--- config.mk ---
export PLATFORM = ihp-sg13g2
export DESIGN_NAME = hex_entry
export DESIGN_NICKNAME = d
export VERILOG_FILES = /design/src/rtl/hex_entry.sv
export SDC_FILE = /design/constraint.sdc
export NUM_CORES = 1
export LEC_CHECK = 0
export BUFFER_PORTS_ARGS = -buffer_cell sg13g2_buf_2
export CORE_ASPECT_RATIO = 0.6
export CORE_MARGIN = 25
export CORE_UTILIZATION = 35
export DETAILED_ROUTE_END_ITERATION = 10
export GPL_ROUTABILITY_DRIVEN = 0
export SYNTH_ARGS = -nofsm -noshare
export SYNTH_HDL_FRONTEND = slang
export SYNTH_SLANG_ARGS = --single-unit
--- constraint.sdc ---
create_clock -name clk -period 3.4 [get_ports clk]
set_clock_uncertainty 0.2 [all_clocks]
set_input_delay 0.34 -clock clk [delete_from_list [all_inputs] [get_ports clk]]
set_output_delay 0.34 -clock clk [all_outputs]
set_load 0.1 [all_outputs]
--- src/rtl/hex_entry.sv ---
// ============================================================================
// Module   : hex_entry
// Purpose  : Four-digit hex entry editor driven by five debounced buttons,
//            with cursor blink mask and commit pulse. Optional auto-repeat on
//            up/down is enabled by defining HEX_ENTRY_AUTOREPEAT_EN.
// Revision : 1.0
// ============================================================================
`default_nettype none

module hex_entry #(
    parameter int REPEAT_DELAY = 5000000,
    parameter int REPEAT_RATE  = 1000000,
    parameter int BLINK_N      = 22
) (
    input  logic        clk,
    input  logic        rst,
    input  logic        btn_up,
    input  logic        btn_down,
    input  logic        btn_left,
    input  logic        btn_right,
    input  logic        btn_enter,
    output logic [15:0] value,
    output logic [1:0]  cursor,
    output logic [3:0]  blank,
    output logic [15:0] committed,
    output logic        commit
);

    typedef enum logic [2:0] {
        ACT_NONE  = 3'd0,
        ACT_UP    = 3'd1,
        ACT_DOWN  = 3'd2,
        ACT_LEFT  = 3'd3,
        ACT_RIGHT = 3'd4,
        ACT_ENTER = 3'd5
    } act_t;

    localparam int c_BTN_UP    = 0;
    localparam int c_BTN_DOWN  = 1;
    localparam int c_BTN_LEFT  = 2;
    localparam int c_BTN_RIGHT = 3;
    localparam int c_BTN_ENTER = 4;

    generate
        if (REPEAT_DELAY < 1 || REPEAT_RATE < 1 || BLINK_N < 1) begin : g_bad_params
            $error("hex_entry: REPEAT_DELAY, REPEAT_RATE and BLINK_N must be >= 1");
        end
    endgenerate

    logic [4:0]         w_btn;
    logic [4:0]         r_btn;
    logic [4:0]         w_press;
    act_t               w_press_act;
    act_t               w_act;
    act_t               r_act;
    logic [15:0]        r_value;
    logic [1:0]         r_cursor;
    logic [15:0]        r_committed;
    logic               r_commit;
    logic [BLINK_N-1:0] r_blink;
    logic [3:0]         w_blank;
    logic               w_rep_step;

    assign w_btn   = {btn_enter, btn_right, btn_left, btn_down, btn_up};
    assign w_press = w_btn & ~r_btn;

    // Same-cycle presses collapse to the single highest-priority one.
    always_comb begin
        w_press_act = ACT_NONE;
        if (w_press[c_BTN_ENTER])      w_press_act = ACT_ENTER;
        else if (w_press[c_BTN_UP])    w_press_act = ACT_UP;
        else if (w_press[c_BTN_DOWN])  w_press_act = ACT_DOWN;
        else if (w_press[c_BTN_LEFT])  w_press_act = ACT_LEFT;
        else if (w_press[c_BTN_RIGHT]) w_press_act = ACT_RIGHT;
    end

`ifdef HEX_ENTRY_AUTOREPEAT_EN
    localparam logic [23:0] c_REP_DELAY = 24'(REPEAT_DELAY);
    localparam logic [23:0] c_REP_RATE  = 24'(REPEAT_RATE);

    logic [23:0] r_rep_cnt;
    logic        r_rep_active;
    logic        r_rep_down;
    logic        r_rep_phase;
    logic        w_rep_held;
    logic        w_rep_hit;

    assign w_rep_held = r_rep_down ? (btn_down && !btn_up) : (btn_up && !btn_down);
    assign w_rep_hit  = (r_rep_cnt == (r_rep_phase ? c_REP_RATE : c_REP_DELAY));
    assign w_rep_step = r_rep_active && w_rep_held && (w_press == 5'd0) && w_rep_hit;

    // r_rep_cnt holds the number of edges elapsed since the press edge.
    always_ff @(posedge clk) begin
        if (rst) begin
            r_rep_cnt    <= 24'd0;
            r_rep_active <= 1'b0;
            r_rep_down   <= 1'b0;
            r_rep_phase  <= 1'b0;
        end else if (w_press != 5'd0) begin
            r_rep_cnt   <= 24'd1;
            r_rep_phase <= 1'b0;
            if (w_press == 5'b00001 && !btn_down) begin
                r_rep_active <= 1'b1;
                r_rep_down   <= 1'b0;
            end else if (w_press == 5'b00010 && !btn_up) begin
                r_rep_active <= 1'b1;
                r_rep_down   <= 1'b1;
            end else begin
                r_rep_active <= 1'b0;
            end
        end else if (r_rep_active) begin
            if (!w_rep_held) begin
                r_rep_active <= 1'b0;
            end else if (w_rep_hit) begin
                r_rep_cnt   <= 24'd1;
                r_rep_phase <= 1'b1;
            end else begin
                r_rep_cnt <= r_rep_cnt + 24'd1;
            end
        end
    end

    always_comb begin
        w_act = w_press_act;
        if (w_press_act == ACT_NONE && w_rep_step)
            w_act = r_rep_down ? ACT_DOWN : ACT_UP;
    end
`else
    assign w_rep_step = 1'b0;

    always_comb begin
        w_act = w_press_act;
    end
`endif

    // Decoded action is registered first, giving one cycle of latency.
    always_ff @(posedge clk) begin
        if (rst) begin
            r_btn       <= w_btn;
            r_act       <= ACT_NONE;
            r_value     <= 16'd0;
            r_cursor    <= 2'd0;
            r_committed <= 16'd0;
            r_commit    <= 1'b0;
            r_blink     <= '0;
        end else begin
            r_btn    <= w_btn;
            r_act    <= w_act;
            r_blink  <= r_blink + 1'b1;
            r_commit <= (r_act == ACT_ENTER);
            case (r_act)
                ACT_UP:    r_value[{r_cursor, 2'b00} +: 4] <= r_value[{r_cursor, 2'b00} +: 4] + 4'd1;
                ACT_DOWN:  r_value[{r_cursor, 2'b00} +: 4] <= r_value[{r_cursor, 2'b00} +: 4] - 4'd1;
                ACT_LEFT:  r_cursor <= r_cursor + 2'd1;
                ACT_RIGHT: r_cursor <= r_cursor - 2'd1;
                ACT_ENTER: r_committed <= r_value;
                default:   ;
            endcase
        end
    end

    always_comb begin
        w_blank           = 4'b0000;
        w_blank[r_cursor] = r_blink[BLINK_N-1];
    end

    assign value     = r_value;
    assign cursor    = r_cursor;
    assign blank     = w_blank;
    assign committed = r_committed;
    assign commit    = r_commit;

endmodule

`default_nettype wire
Word level (Yosys, flattened, before mapping):

Cells that the tools add are included.

* bits in writable memories: 0
* flip-flop bits (word level): 65
* memories: 0
* input port bits: 7
* bits in read-only memories: 0
* output and inout bits: 39
* bits in latches: 0

* muxes and demuxes: 11
* divide/modulo/power cells: 0
* multipliers: 0
* bitwise logic cells: 3
* $add $sub $neg: 6
* shift operators: 4
* order comparisons: 2
* reductions and logical operators: 4
* eq/ne operators: 5

Operators with widths (number)
* $bwmux W16: 2
* $pmux W16 S2: 1
* $shiftx A4 B6 Y16: 2
* $add A22 B1 Y22 const B: 1
* $shift A4 B6 Y16 const A: 1
* $shiftx A16 B5 Y4: 1
* $mux W3: 5
* $eq A3 B2 Y1 const B: 2
* $eq A3 B3 Y1 const B: 2
* $neg A4 Y6: 1
* $and A5 B5 Y5: 1
* $not A5 Y5: 1
* $add A4 B1 Y4 const B: 1
* $and A4 B4 Y4: 1
* $pmux W2 S2: 1
* $reduce_bool A2 Y1: 2
* $sub A4 B1 Y4 const B: 1
* $eq A3 B1 Y1 const B: 1
* $lt A2 B3 Y1 const B: 1
* $reduce_or A3 Y1: 1
* $add A2 B1 Y2 const B: 1
* $demux W1 S2: 1
* $ge A2 B1 Y1 const B: 1
* $sub A2 B1 Y2 const B: 1
* 2 further kinds: 2

Longest topological paths before layout:

Gate-level depths: netlist of the first run.

* depth after elaboration: 7
* gate-level depth with buffers: 8
* gate-level depth less buffers: 5

Least setup slack after synthesis of the first run:

Ideal clock, no wire load.

* kind: flip-flop to output port
* from: register r_cursor[0] (netlist: cursor[0])
* to: output blank[1]
* buffers on the path: 2
* cell stages (with the launch flop): 5
* slack: 1.078 ns
* arrival time: 1.782 ns
* data required time: 2.860 ns
* cell sequence: dfrbpq_1 buf_8 buf_2 inv_1 nor3_1

* cells in the longest elaborated chain, start to end: 5
* elaborated cells on any way between the ends: 6
* those cells by class: order compare: 2; mux: 2; bitwise: 1; reduce/logical: 1

Ends and longest elaborated chain
* start, declared: line 57 `logic [1:0] r_cursor;`
* start signal, assigned: line 154 `ACT_LEFT: r_cursor <= r_cursor + 2'd1;`
* start signal, assigned: line 155 `ACT_RIGHT: r_cursor <= r_cursor - 2'd1;`
* $lt A2 B3 Y1 (implied by the code) or $ge A2 B1 Y1 (tied branches): line 164 `w_blank[r_cursor] = r_blink[BLINK_N-1];`
* $logic_and A1 B1 Y1 (implied by the code): line 164
* $mux W1 (implied by the code): line 164
* $demux W1 S2 *: line 164
* $and A4 B4 Y4 (no line) *
* end, declared: line 24 `output logic [3:0] blank,`

Every way passes the cells marked *; elsewhere a longest branch is shown, timed or not.

Worst setup path in the final report of the first run:

* from: register r_cursor[0] (netlist: cursor[0])
* to: register r_value[14] (netlist: value[14])

* cells in the longest elaborated chain, start to end: 5
* elaborated cells on any way between the ends: 10
* those cells by class: add/sub: 3; shift: 4; mux: 3

Ends and longest elaborated chain
* $shiftx A16 B5 Y4: line 152, 153
* $sub A4 B1 Y4 or $add A4 B1 Y4 (tied branches): line 153, 152
* $shiftx A4 B6 Y16 (on tied branches): line 153, 152
* $bwmux W16 (on tied branches): line 153, 152
* $pmux W16 S2 *: line 151 `case (r_act)`
* end signal, assigned by index: line 152 `ACT_UP: r_value[{r_cursor, 2'b00} +: 4] <= r_value[{r_cursor, 2'b00} +: 4] + 4'd1;`
* end signal, assigned by index: line 153 `ACT_DOWN: r_value[{r_cursor, 2'b00} +: 4] <= r_value[{r_cursor, 2'b00} +: 4] - 4'd1;`
* end, declared: line 56 `logic [15:0] r_value;`

Marked as above.
A chain may end at the register's enable or synchronous reset.

==> impl_table.tex, run 1 <==
\begin{tabular}{lr}
\hline
Metric & Value \\
\hline
\multicolumn{2}{l}{\textbf{Routing}} \\
Vias per Instance & 5.46 \\
Routed Antenna Nets & 0 \\
Routed vias & 2567 \\
Average detailed-routed wire length per instance & 23.4 um \\
Metal4 wire len & 128 um \\
First-pass iteration count of the detailed router & 4 \\
Metal3 wire length & 5590 um \\
Final Routed Wirelength & 11000 um \\
DR DRC count & 0 \\
Routed length on Metal2 & 5270 um \\
Count of routing violations after the opening detailed-route iteration & 149 \\
\multicolumn{2}{l}{\textbf{Critical path}} \\
R2R setup slack & 1.59 ns \\
Worst setup EP type & flip-flop \\
CP endpoint & value[14] \\
Worst setup path startpoint & cursor[0] \\
Capture point of the worst reg-to-reg path & value[14] \\
WP data arrival & 1.77 ns \\
Length in cells of the worst reg-to-reg path & 5 \\
Crit Reg-Reg Startpoint & cursor[0] \\
Critical path data required time & 3.36 ns \\
Worst Path Class, Setup & flip-flop to flip-flop \\
CP startpoint kind & flip-flop \\
Largest fanout on the critical path & 8 \\
\multicolumn{2}{l}{\textbf{Synth}} \\
Synth Cell Area & 5780 sq um \\
Simple-Gate Fraction of Synth Area & 0.245 \\
Share of the synthesized area in the top cell type & 0.551 \\
Sequential-to-total area share from yosys stat & 0.551 \\
Synth area leader & dfrbpq\_1 \\
Parity-gate share of the synthesized area counting xor and xnor cells & 0.0704 \\
\#FFs+latches synth & 65 \\
Compound-Gate Fraction of Synth Area & 0.0600 \\
Cell with the most instances after synthesis & dfrbpq\_1 \\
Post-synthesis area per instance & 17.7 sq um \\
Count of yosys warnings during synthesis & 1 \\
Dominant combinational cell family by area after synthesis & simple AND/OR/NAND/NOR gates \\
Cell variety after synth & 28 \\
Cell types occupying the most area after synthesis & dfrbpq\_1 55\%, nand2\_1 5.4\%, nor2\_1 4.8\%, xor2\_1 4.8\%, a21oi\_1 3.5\% \\
Portion of netlist area occupied by mux cells & 0.0361 \\
Gate count of the mapped netlist & 326 \\
Top cell types by occurrence after synthesis & 65 x dfrbpq\_1, 43 x nand2\_1, 38 x nor2\_1 \\
Predominant post-synthesis flop cell & dfrbpq\_1 \\
\multicolumn{2}{l}{\textbf{Clock tree}} \\
Maximum clock path buffer count & 2 \\
CTS tree & built \\
Clk slew on worst S/H paths & 0.03 ns \\
Cells resized by post-CTS repair & 0 \\
Number of CTS-inserted buffers & 17 \\
Post-CTS setup-driven buffer insertion count & 0 \\
Cell chosen for the clock root & buf\_8 \\
Clock sinks & 65 \\
Level count of the clock H-tree & 4 \\
Source-to-sink clock delay at the later pin of the worst-skew pair & 0.29 ns \\
\multicolumn{2}{l}{\textbf{Placement}} \\
DP Cell Count & 433 \\
Detailed placer's ending HPWL & 8540 um \\
Area of placed instances & 6620 sq um \\
Number of buffers added on ports & 45 \\
\multicolumn{2}{l}{\textbf{GRT}} \\
Total routing resource utilization after global routing & 0.0478 \\
Maximum number of pins on one net before global-route repair & 17 \\
Global-route wire length before repair & 17300 um \\
Via count of the first global-routing pass & 2753 \\
Initial antenna violation count & 0 \\
Total congestion overflow after global routing & 0 \\
\multicolumn{2}{l}{\textbf{Pwr}} \\
Cell area power density & 290 nW/um\^{}2 \\
Worst-case vdd ir drop & 0.00585 V \\
Proportion of power drawn by combinational gates & 0.054 \\
Leakage Power & 547 nW \\
Switching Share & 0.171 \\
Share of power burned in the clock network & 0.458 \\
Total power & 2.19 mW \\
Sequential group share of total power & 0.488 \\
Power dissipated by switching net loads & 0.374 mW \\
Cell internal power dissipation & 1.81 mW \\
\multicolumn{2}{l}{\textbf{Worst hold path}} \\
Worst min path class & flip-flop to flip-flop \\
Depth of the worst hold-timing path & 2 \\
\multicolumn{2}{l}{\textbf{Die}} \\
Height of the chip & 150 um \\
Die Area & 32300 sq um \\
Starting density of the core & 0.370 \\
Count of inserted tapcells & 0 \\
Core box area & 15600 sq um \\
Row Count & 25 \\
Die Span X & 216 um \\
Number of primary I/O pins & 46 \\
\multicolumn{2}{l}{\textbf{Run status}} \\
Outcome & finished, violations left \\
Violations in the final reports & max-fanout violations \\
\multicolumn{2}{l}{\textbf{Layout}} \\
Growth of design area from synthesis to finish & 30.3\% \\
Number of diodes added for antenna fixing & 0 \\
Area of the multi-input gates & 2380 sq um \\
Non-filler cells, final & 470 \\
Fill cell total of the finished layout & 907 \\
Finished layout cell area & 7530 sq um \\
Combined flip-flop and latch cell area & 3180 sq um \\
Fraction of final layout cells with drive strength greater than 1 & 0.136 \\
Net total in the final layout & 464 \\
\multicolumn{2}{l}{\textbf{Job}} \\
Max-capacitance violation count & 0 \\
\multicolumn{2}{l}{\textbf{Timing}} \\
Slew at the pin closest to its max-slew limit & 0.365 ns \\
Final total negative setup slack & 0 ns \\
Worst relative slew slack & 0.854 \\
Pins over their fanout limit & 1 \\
Final hold viol count & 0 \\
Final number of max-transition violations & 0 \\
Minimum period implied by the final worst setup slack & 1.81 ns \\
Part of the cycle the worst path needs & 0.533 \\
Endpoints failing setup & 0 \\
Unrepaired setup endpoints after global routing & no \\
Fmax & 551 MHz \\
\hline
\end{tabular}
## worst min path at each step
stage                              from       endpoint
after detailed placement   committed[4]   committed[4]
after floorplan              r_blink[0]     r_blink[0]
final                     committed[13]  committed[13]
after global routing      committed[11]  committed[11]
after CTS                 committed[13]  committed[13]
after global placement     committed[6]   committed[6]
## sequential cells by signal (all words and copies together), names as in the netlist
signal,cells
r_blink,22
committed,16
value,16
r_btn,5
r_act,3
cursor,2
commit,1
## placed cells by master (no fill, tap or decap), drive strengths merged, types with 15 or more instances in the layout
| master | count |
|---|---|
| a21oi | 22 |
| buf | 79 |
| dfrbpq | 65 |
| inv | 25 |
| nand2 | 43 |
| nand3 | 18 |
| nor2 | 38 |
| o21ai | 15 |
| tiehi | 65 |
| xor2 | 19 |
## metal layers
layer | track usage | share of wire
Metal5 | 0 | 0
Metal4 | 0 | 0.012
Metal3 | 0.0883 | 0.51
Metal2 | 0.104 | 0.48
## critical path, stage by stage (launching register included)
cell	delay, ns
dfrbpq_1	0.32
buf_1	0.27
mux4_1	0.39
mux2_1	0.18
xor2_1	0.22
o21ai_1	0.12
## power by group through the flow
| stage | Clock, mW | Sequential (mW) | Combinational [mW] |
|---|---|---|---|
| 2_1_floorplan | 0 | 1.10 | 0.0683 |
| 3_3_place_gp | 0 | 1.07 | 0.113 |
| 3_5_place_dp | 0 | 1.07 | 0.113 |
| 4_1_cts | 1.02 | 1.07 | 0.117 |
| 5_1_grt | 1.06 | 1.07 | 0.128 |
| 6_report | 1.00 | 1.07 | 0.118 |
## kinds of logic (layout without fill, tap and decap cells)
family                    count (synthesis)  after routing
and+or+nand+nor                         159            159
DFF                                      65             65
AOI/OAI and AO/OA                        38             38
buffers and inverters                    29            109
xor gates and xnor gates                 28             28
muxes                                     6              6
other                                     1             65
## per-stage QoR
stage	utilization	hold WS (ns)	worst slack, ns
global route	0.483	0.119	1.46
detailed placement	0.424	0.0909	1.61
CTS	0.483	0.0998	1.59
global placement	0.424	0.0871	1.63
floorplan	-	0.0938	1.08
finish	0.483	0.0963	1.59
## area by class of cell
cell class                      count  share of cell area
Clock buffer                       17              0.0995
Clock inverter                     15              0.0108
Inverter                           10             0.00723
Multi-Input combinational cell    231               0.315
Sequential cell                    65               0.423
Tie cell                           65              0.0627
Timing Repair Buffer               67              0.0814
## timing repair
item                       in CTS  in global routing
hold endpoints to repair        5                  0
hold buffers                    5                  0
setup endpoints to repair       0                  0
Power figures use the tool's default switching activity.
==> run 2: changes to the inputs <==
==> constraint.sdc (replaced) <==
create_clock -name clk -period 1.5 [get_ports clk]
set_clock_uncertainty 0.2 [all_clocks]
set_input_delay 0.15 -clock clk [delete_from_list [all_inputs] [get_ports clk]]
set_output_delay 0.15 -clock clk [all_outputs]
set_load 0.1 [all_outputs]
==> run 2 against run 1 <==
  * The flow still finishes with violations (max-fanout violations)
  * Die area stayed put
  * Critical path depth is 1 higher
  * Non-clock buffer count is 23 higher
  * Critical path type unchanged
  * Largest cell class unchanged
  * Largest power group unchanged
==> impl_table.tex, run 2 (synthesis gave the netlist of run 1 again) <==
\begin{tabular}{lr}
\hline
Metric & Value \\
\hline
\multicolumn{2}{l}{\textbf{Clock tree}} \\
Source-to-sink clock delay at the later pin of the worst-skew pair & 0.30 ns (was 0.29 ns) \\
Cell chosen for the clock root & buf\_8 (unchanged) \\
Number of CTS-inserted buffers & 17 (unchanged) \\
Clock sinks & 65 (unchanged) \\
Level count of the clock H-tree & 4 (unchanged) \\
Maximum clock path buffer count & 2 (unchanged) \\
Clk slew on worst S/H paths & 0.03 ns (about the same) \\
CTS tree & built (unchanged) \\
\multicolumn{2}{l}{\textbf{Critical path}} \\
WP data arrival & 1.43 ns (was 1.77 ns) \\
Worst Path Class, Setup & flip-flop to flip-flop (unchanged) \\
Critical path data required time & 1.46 ns (was 3.36 ns) \\
CP startpoint kind & flip-flop (unchanged) \\
Largest fanout on the critical path & 6 (was 8) \\
Worst setup EP type & flip-flop (unchanged) \\
\multicolumn{2}{l}{\textbf{GRT}} \\
Total congestion overflow after global routing & 0 (unchanged) \\
Maximum number of pins on one net before global-route repair & 17 (unchanged) \\
Via count of the first global-routing pass & 2775 (was 2753) \\
Global-route wire length before repair & 18200 um (was 17300 um) \\
Total routing resource utilization after global routing & 0.0507 (was 0.0478) \\
Initial antenna violation count & 0 (unchanged) \\
\multicolumn{2}{l}{\textbf{Die}} \\
Height of the chip & 150 um (unchanged) \\
Row Count & 25 (unchanged) \\
Starting density of the core & 0.370 (unchanged) \\
Core box area & 15600 sq um (unchanged) \\
Count of inserted tapcells & 0 (unchanged) \\
Die Span X & 216 um (unchanged) \\
Die Area & 32300 sq um (unchanged) \\
Number of primary I/O pins & 46 (unchanged) \\
\multicolumn{2}{l}{\textbf{Pwr}} \\
Proportion of power drawn by combinational gates & 0.059 (was 0.054) \\
Worst-case vdd ir drop & 0.00861 V (was 0.00585 V) \\
Leakage Power & 530 nW (was 547 nW) \\
Sequential group share of total power & 0.482 (was 0.488) \\
Total power & 5.01 mW (was 2.19 mW) \\
Cell internal power dissipation & 4.12 mW (was 1.81 mW) \\
Cell area power density & 641 nW/um\^{}2 (was 290 nW/um\^{}2) \\
Switching Share & 0.177 (was 0.171) \\
Power dissipated by switching net loads & 0.886 mW (was 0.374 mW) \\
Share of power burned in the clock network & 0.459 (was 0.458) \\
\multicolumn{2}{l}{\textbf{Layout}} \\
Combined flip-flop and latch cell area & 3200 sq um (was 3180 sq um) \\
Commonest cells after routing, fill and taps aside & 65 x tiehi, 55 x dfrbpq\_1, 49 x buf\_2 (was 65 x dfrbpq\_1, 65 x tiehi, 45 x buf\_2) \\
Most flops, register & r\_blink (unchanged) \\
Finished layout cell area & 7810 sq um (was 7530 sq um) \\
Number of diodes added for antenna fixing & 0 (unchanged) \\
Growth of design area from synthesis to finish & 35.2\% (was 30.3\%) \\
Commonest non-fill, non-tap cell in the layout & tiehi \\
Fill cell total of the finished layout & 911 (was 907) \\
Fraction of final layout cells with drive strength greater than 1 & 0.178 (was 0.136) \\
Net total in the final layout & 487 (was 464) \\
Number of flip-flops in the largest register & 22 (unchanged) \\
Area of the multi-input gates & 2400 sq um (was 2380 sq um) \\
\multicolumn{2}{l}{\textbf{Timing}} \\
Final total negative setup slack & 0 ns (unchanged) \\
Hold slack & 0.0968 ns (was 0.0963 ns) \\
Endpoints failing setup & 0 (unchanged) \\
Final hold viol count & 0 (unchanged) \\
Slew at the pin closest to its max-slew limit & 0.237 ns (was 0.365 ns) \\
Part of the cycle the worst path needs & 0.980 (was 0.533) \\
Final number of max-transition violations & 0 (unchanged) \\
Fmax & 680 MHz (was 551 MHz) \\
Minimum period implied by the final worst setup slack & 1.47 ns (was 1.81 ns) \\
Worst relative slew slack & 0.905 (was 0.854) \\
Pins over their fanout limit & 1 (unchanged) \\
Unrepaired setup endpoints after global routing & yes (was no) \\
\multicolumn{2}{l}{\textbf{Routing}} \\
Routed Antenna Nets & 0 (unchanged) \\
Average detailed-routed wire length per instance & 23.7 um (was 23.4 um) \\
Final Routed Wirelength & 11700 um (was 11000 um) \\
Vias per Instance & 5.20 (was 5.46) \\
DR DRC count & 0 (unchanged) \\
Routed vias & 2565 (was 2567) \\
First-pass iteration count of the detailed router & 4 (unchanged) \\
Count of routing violations after the opening detailed-route iteration & 164 (was 149) \\
\multicolumn{2}{l}{\textbf{Placement}} \\
Detailed placer's ending HPWL & 8810 um (was 8540 um) \\
Area of placed instances & 6780 sq um (was 6620 sq um) \\
Number of buffers added on ports & 45 (unchanged) \\
\multicolumn{2}{l}{\textbf{Run status}} \\
Violations in the final reports & max-fanout violations (unchanged) \\
Outcome & finished, violations left (unchanged) \\
\multicolumn{2}{l}{\textbf{Worst hold path}} \\
Worst min path class & flip-flop to flip-flop (unchanged) \\
\multicolumn{2}{l}{\textbf{Job}} \\
Max-capacitance violation count & 0 (unchanged) \\
\hline
\end{tabular}
run 2: cell types whose count changed in the layout (fill, tap and decap cells not counted), sizes merged:
| cell | change |
|---|---|
| dlygate4sd3 | +1 |
| buf | +22 |
run 2: worst paths after layout:
| kind | startpoint | slack [ns] | end | depth (start not counted) |
|---|---|---|---|---|
| setup / recovery | cursor[0] | 0.03 | value[14] | 6 |
| hold / removal | committed[7] | 0.1 | committed[7] | 2 |
| setup reg to reg | cursor[0] | 0.03 | value[14] | 6 |
| hold reg to reg | committed[7] | 0.1 | committed[7] | 2 |
run 2: cell type report:
type / count / share of cell area
clock buffers: 17 / 0.0959
clock inverters: 15 / 0.0105
inverters: 10 / 0.00697
multi-input cells: 231 / 0.308
flip-flops and latches: 65 / 0.410
tie cells: 65 / 0.0604
repair buffers: 90 / 0.109
run 2: layer usage:
metal	vias up	wire length, um	GRT usage	part of all wire
Metal4	0	165	0	0.014
Metal3	33	5620	0.0887	0.48
Metal1	1411	-	-	-
Metal5	-	0	0	0
Metal2	1121	5870	0.117	0.50
run 2: repair_timing:
action | CTS | global route
resized for setup | 1 | 6
pin swaps | 0 | 11
hold buffers | 6 | 0
hold endpoints to repair | 13 | 0
setup buffers | 1 | 6
setup endpoints to repair | 4 | 16
run 2: critical path: stages, from the launching register on:
cell	delay, ns
dfrbpq_2	0.23
mux4_1	0.30
or3_1	0.18
mux2_1	0.13
xor2_1	0.10
buf_2	0.11
o21ai_1	0.09
run 2: power groups by stage:
stage,Clock (mW),Combinational [mW],Sequential (mW)
after CTS,2.35,0.285,2.42
after global routing,2.43,0.319,2.42
after floorplan,0,0.155,2.49
after global placement,0,0.269,2.44
after detailed placement,0,0.273,2.44
final,2.30,0.294,2.42
run 2: stage by stage:
stage          setup WS, ns  cells  utilization
3_3_place_gp         0.0337    448        0.435
2_1_floorplan       -0.0410    390            -
6_report             0.0294    493        0.501
5_1_grt             -0.0421    493        0.501
3_5_place_dp        -0.0167    448        0.435
4_1_cts             -0.0133    487        0.495
==> run 3: changes to the inputs <==
--- a/config.mk
+++ b/config.mk
@@ -11,6 +11,7 @@
 export CORE_UTILIZATION = 35
 export DETAILED_ROUTE_END_ITERATION = 10
 export GPL_ROUTABILITY_DRIVEN = 0
+export PLACE_DENSITY = 0.55
 export SYNTH_ARGS = -nofsm -noshare
 export SYNTH_HDL_FRONTEND = slang
 export SYNTH_SLANG_ARGS = --single-unit
==> run 3 against run 2 <==
  * The run still ends with max-fanout violations unresolved
  * Register-to-register slack about the same
  * Cell area up 0.30%
  * First-iteration DRC count down 27%
  * Combinational power hardly changed
  * Maximum frequency grew 0.30%
  * Setup slack improved by 0.0045 ns
  * Flip-flop and latch count stayed put
  * Clock power about the same
  * Critical endpoint is now value[10]
  * Highest routed layer unchanged
==> impl_table.tex, run 3 (synthesis gave the netlist of run 1 again) <==
\begin{tabular}{lr}
\hline
Metric & Value \\
\hline
\multicolumn{2}{l}{\textbf{GRT}} \\
Via count of the first global-routing pass & 2773 (was 2775) \\
Total congestion overflow after global routing & 0 (unchanged) \\
Global-route wire length before repair & 18100 um (was 18200 um) \\
Total routing resource utilization after global routing & 0.0517 (was 0.0507) \\
Maximum number of pins on one net before global-route repair & 17 (unchanged) \\
Initial antenna violation count & 0 (unchanged) \\
\multicolumn{2}{l}{\textbf{Clock tree}} \\
Number of CTS-inserted buffers & 17 (unchanged) \\
CTS tree & built (unchanged) \\
Level count of the clock H-tree & 4 (unchanged) \\
Cell chosen for the clock root & buf\_8 (unchanged) \\
Maximum clock path buffer count & 2 (unchanged) \\
Clk slew on worst S/H paths & 0.03 ns (about the same) \\
Source-to-sink clock delay at the later pin of the worst-skew pair & 0.30 ns (about the same) \\
Clock sinks & 65 (unchanged) \\
\multicolumn{2}{l}{\textbf{Critical path}} \\
Largest fanout on the critical path & 6 (unchanged) \\
Capture point of the worst reg-to-reg path & value[10] (was value[14]) \\
Crit Reg-Reg Startpoint & cursor[0] (unchanged) \\
CP max stage delay & 0.30 ns (about the same) \\
Kind of cell with the highest combined delay on the critical path & multiplexers (unchanged) \\
Length in cells of the worst reg-to-reg path & 6 (unchanged) \\
Crit path cell chain & mux4\_1 > or3\_1 > mux2\_1 > xor2\_1 > buf\_2 > o21ai\_1 (unchanged) \\
Buffers \& Inverters on Critical Path & 1 (unchanged) \\
WP data arrival & 1.43 ns (about the same) \\
Worst setup EP type & flip-flop (unchanged) \\
CP startpoint kind & flip-flop (unchanged) \\
R2R setup slack & 0.03 ns (about the same) \\
Worst Path Class, Setup & flip-flop to flip-flop (unchanged) \\
Slowest stage cell, crit path & mux4\_1 (unchanged) \\
Critical path data required time & 1.47 ns (was 1.46 ns) \\
\multicolumn{2}{l}{\textbf{Worst hold path}} \\
Depth of the worst hold-timing path & 2 (unchanged) \\
Worst min path class & flip-flop to flip-flop (unchanged) \\
Terminating pin of the worst hold path & committed[6] (was committed[7]) \\
Startpoint of the lowest-slack hold path & committed[6] (was committed[7]) \\
\multicolumn{2}{l}{\textbf{Timing}} \\
Minimum period implied by the final worst setup slack & 1.47 ns (about the same) \\
Hold slack & 0.0934 ns (was 0.0968 ns) \\
Final hold viol count & 0 (unchanged) \\
Endpoints failing setup & 0 (unchanged) \\
Part of the cycle the worst path needs & 0.977 (was 0.980) \\
Worst relative slew slack & 0.885 (was 0.905) \\
Fin worst setup slack & 0.0339 ns (was 0.0294 ns) \\
Pins over their fanout limit & 1 (unchanged) \\
Fmax & 682 MHz (was 680 MHz) \\
Slew at the pin closest to its max-slew limit & 0.287 ns (was 0.237 ns) \\
Final number of max-transition violations & 0 (unchanged) \\
\multicolumn{2}{l}{\textbf{Routing}} \\
Routed vias & 2582 (was 2565) \\
Final Routed Wirelength & 11700 um (about the same) \\
Count of routing violations after the opening detailed-route iteration & 119 (was 164) \\
First-pass iteration count of the detailed router & 4 (unchanged) \\
Routed Antenna Nets & 0 (unchanged) \\
DR DRC count & 0 (unchanged) \\
Average detailed-routed wire length per instance & 23.6 um (was 23.7 um) \\
Vias per Instance & 5.20 (about the same) \\
\multicolumn{2}{l}{\textbf{Die}} \\
Starting density of the core & 0.370 (unchanged) \\
Die Area & 32300 sq um (unchanged) \\
Count of inserted tapcells & 0 (unchanged) \\
Core box area & 15600 sq um (unchanged) \\
Height of the chip & 150 um (unchanged) \\
Row Count & 25 (unchanged) \\
Die Span X & 216 um (unchanged) \\
Number of primary I/O pins & 46 (unchanged) \\
\multicolumn{2}{l}{\textbf{Layout}} \\
Number of diodes added for antenna fixing & 0 (unchanged) \\
Growth of design area from synthesis to finish & 35.6\% (was 35.2\%) \\
Area of the multi-input gates & 2390 sq um (was 2400 sq um) \\
Fraction of final layout cells with drive strength greater than 1 & 0.177 (was 0.178) \\
Finished layout cell area & 7840 sq um (was 7810 sq um) \\
Commonest non-fill, non-tap cell in the layout & tiehi (unchanged) \\
Net total in the final layout & 491 (was 487) \\
Fill cell total of the finished layout & 930 (was 911) \\
Combined flip-flop and latch cell area & 3200 sq um (unchanged) \\
Most flops, register & r\_blink (unchanged) \\
Commonest cells after routing, fill and taps aside & 65 x tiehi, 55 x dfrbpq\_1, 50 x buf\_2 (was 65 x tiehi, 55 x dfrbpq\_1, 49 x buf\_2) \\
Number of flip-flops in the largest register & 22 (unchanged) \\
\multicolumn{2}{l}{\textbf{Pwr}} \\
Worst-case vdd ir drop & 0.00749 V (was 0.00861 V) \\
Leakage Power & 522 nW (was 530 nW) \\
Cell area power density & 638 nW/um\^{}2 (was 641 nW/um\^{}2) \\
\multicolumn{2}{l}{\textbf{Placement}} \\
Number of buffers added on ports & 45 (unchanged) \\
Area of placed instances & 6800 sq um (was 6780 sq um) \\
Post-placement worst setup slack & -0.00965 ns (was -0.0167 ns) \\
Detailed placer's ending HPWL & 8880 um (was 8810 um) \\
\multicolumn{2}{l}{\textbf{Run status}} \\
Violations in the final reports & max-fanout violations (unchanged) \\
Outcome & finished, violations left (unchanged) \\
\multicolumn{2}{l}{\textbf{Job}} \\
Max-capacitance violation count & 0 (unchanged) \\
\hline
\end{tabular}
==> run 3: cell count changes in the layout (fill, tap and decap cells not counted) <==
cell    previous run  this run
nor3_1             9        11
buf_1             29        31
buf_4              5         6
nor3_2             5         3
buf_2             49        50
==> run 3: what timing repair did <==
item | in CTS | in global routing
endpoints found under the setup margin | 6 | 14
endpoints found under the hold margin | 15 | 0
hold buffers | 6 | 0
gates resized for setup | 3 | 3
pin swaps | 0 | 8
setup buffers | 1 | 7
==> run 3: how the worst max path moves through the flow <==
stage,start,endpoint,slack [ns],depth (start not counted)
after floorplan,cursor[0],value[10],-0.04,6
after global placement,cursor[0],value[6],0.04,5
after detailed placement,cursor[0],value[10],-0.01,5
after CTS,cursor[0],blank[2],0.006,4
after global routing,cursor[0],value[14],-0.009,6
final,cursor[0],value[10],0.03,6
==> run 3: stage by stage <==
stage                     std cells  power, mW  utilization  setup TNS (ns)
after floorplan                 390       2.64            -          -0.233
after global placement          451       2.70        0.436               0
after detailed placement        451       2.71        0.436         -0.0311
after CTS                       490       5.03        0.497               0
after global routing            497       5.15        0.502         -0.0197
final                           497       5.00        0.502               0
==> run 3: cell type report <==
cell class | count | share of cell area
Clock buffer | 17 | 0.0956
Timing Repair Buffer | 94 | 0.113
Multi-Input combinational cell | 231 | 0.305
Inverter | 10 | 0.00695
Tie cell | 65 | 0.0602
Clock inverter | 15 | 0.0104
Sequential cell | 65 | 0.409
==> run 3: power breakdown <==
group,switching (mW),internal [mW]
clock,0.667,1.62
sequential,0.0247,2.39
combinational,0.184,0.109
total,0.876,4.12
==> run 3: layer usage <==
metal	global-route usage	vias up	wire length [um]
Metal1	-	1421	-
Metal2	0.111	1139	5600
Metal3	0.0966	22	6050
Metal4	0	0	84
Metal5	0	-	0
==> run 3: worst reg2reg max path, stage delays in order (launching register included) <==
cell      delay [ns]
dfrbpq_2        0.24
mux4_1          0.30
or3_1           0.17
mux2_1          0.13
xor2_1          0.10
buf_2           0.11
o21ai_1         0.08
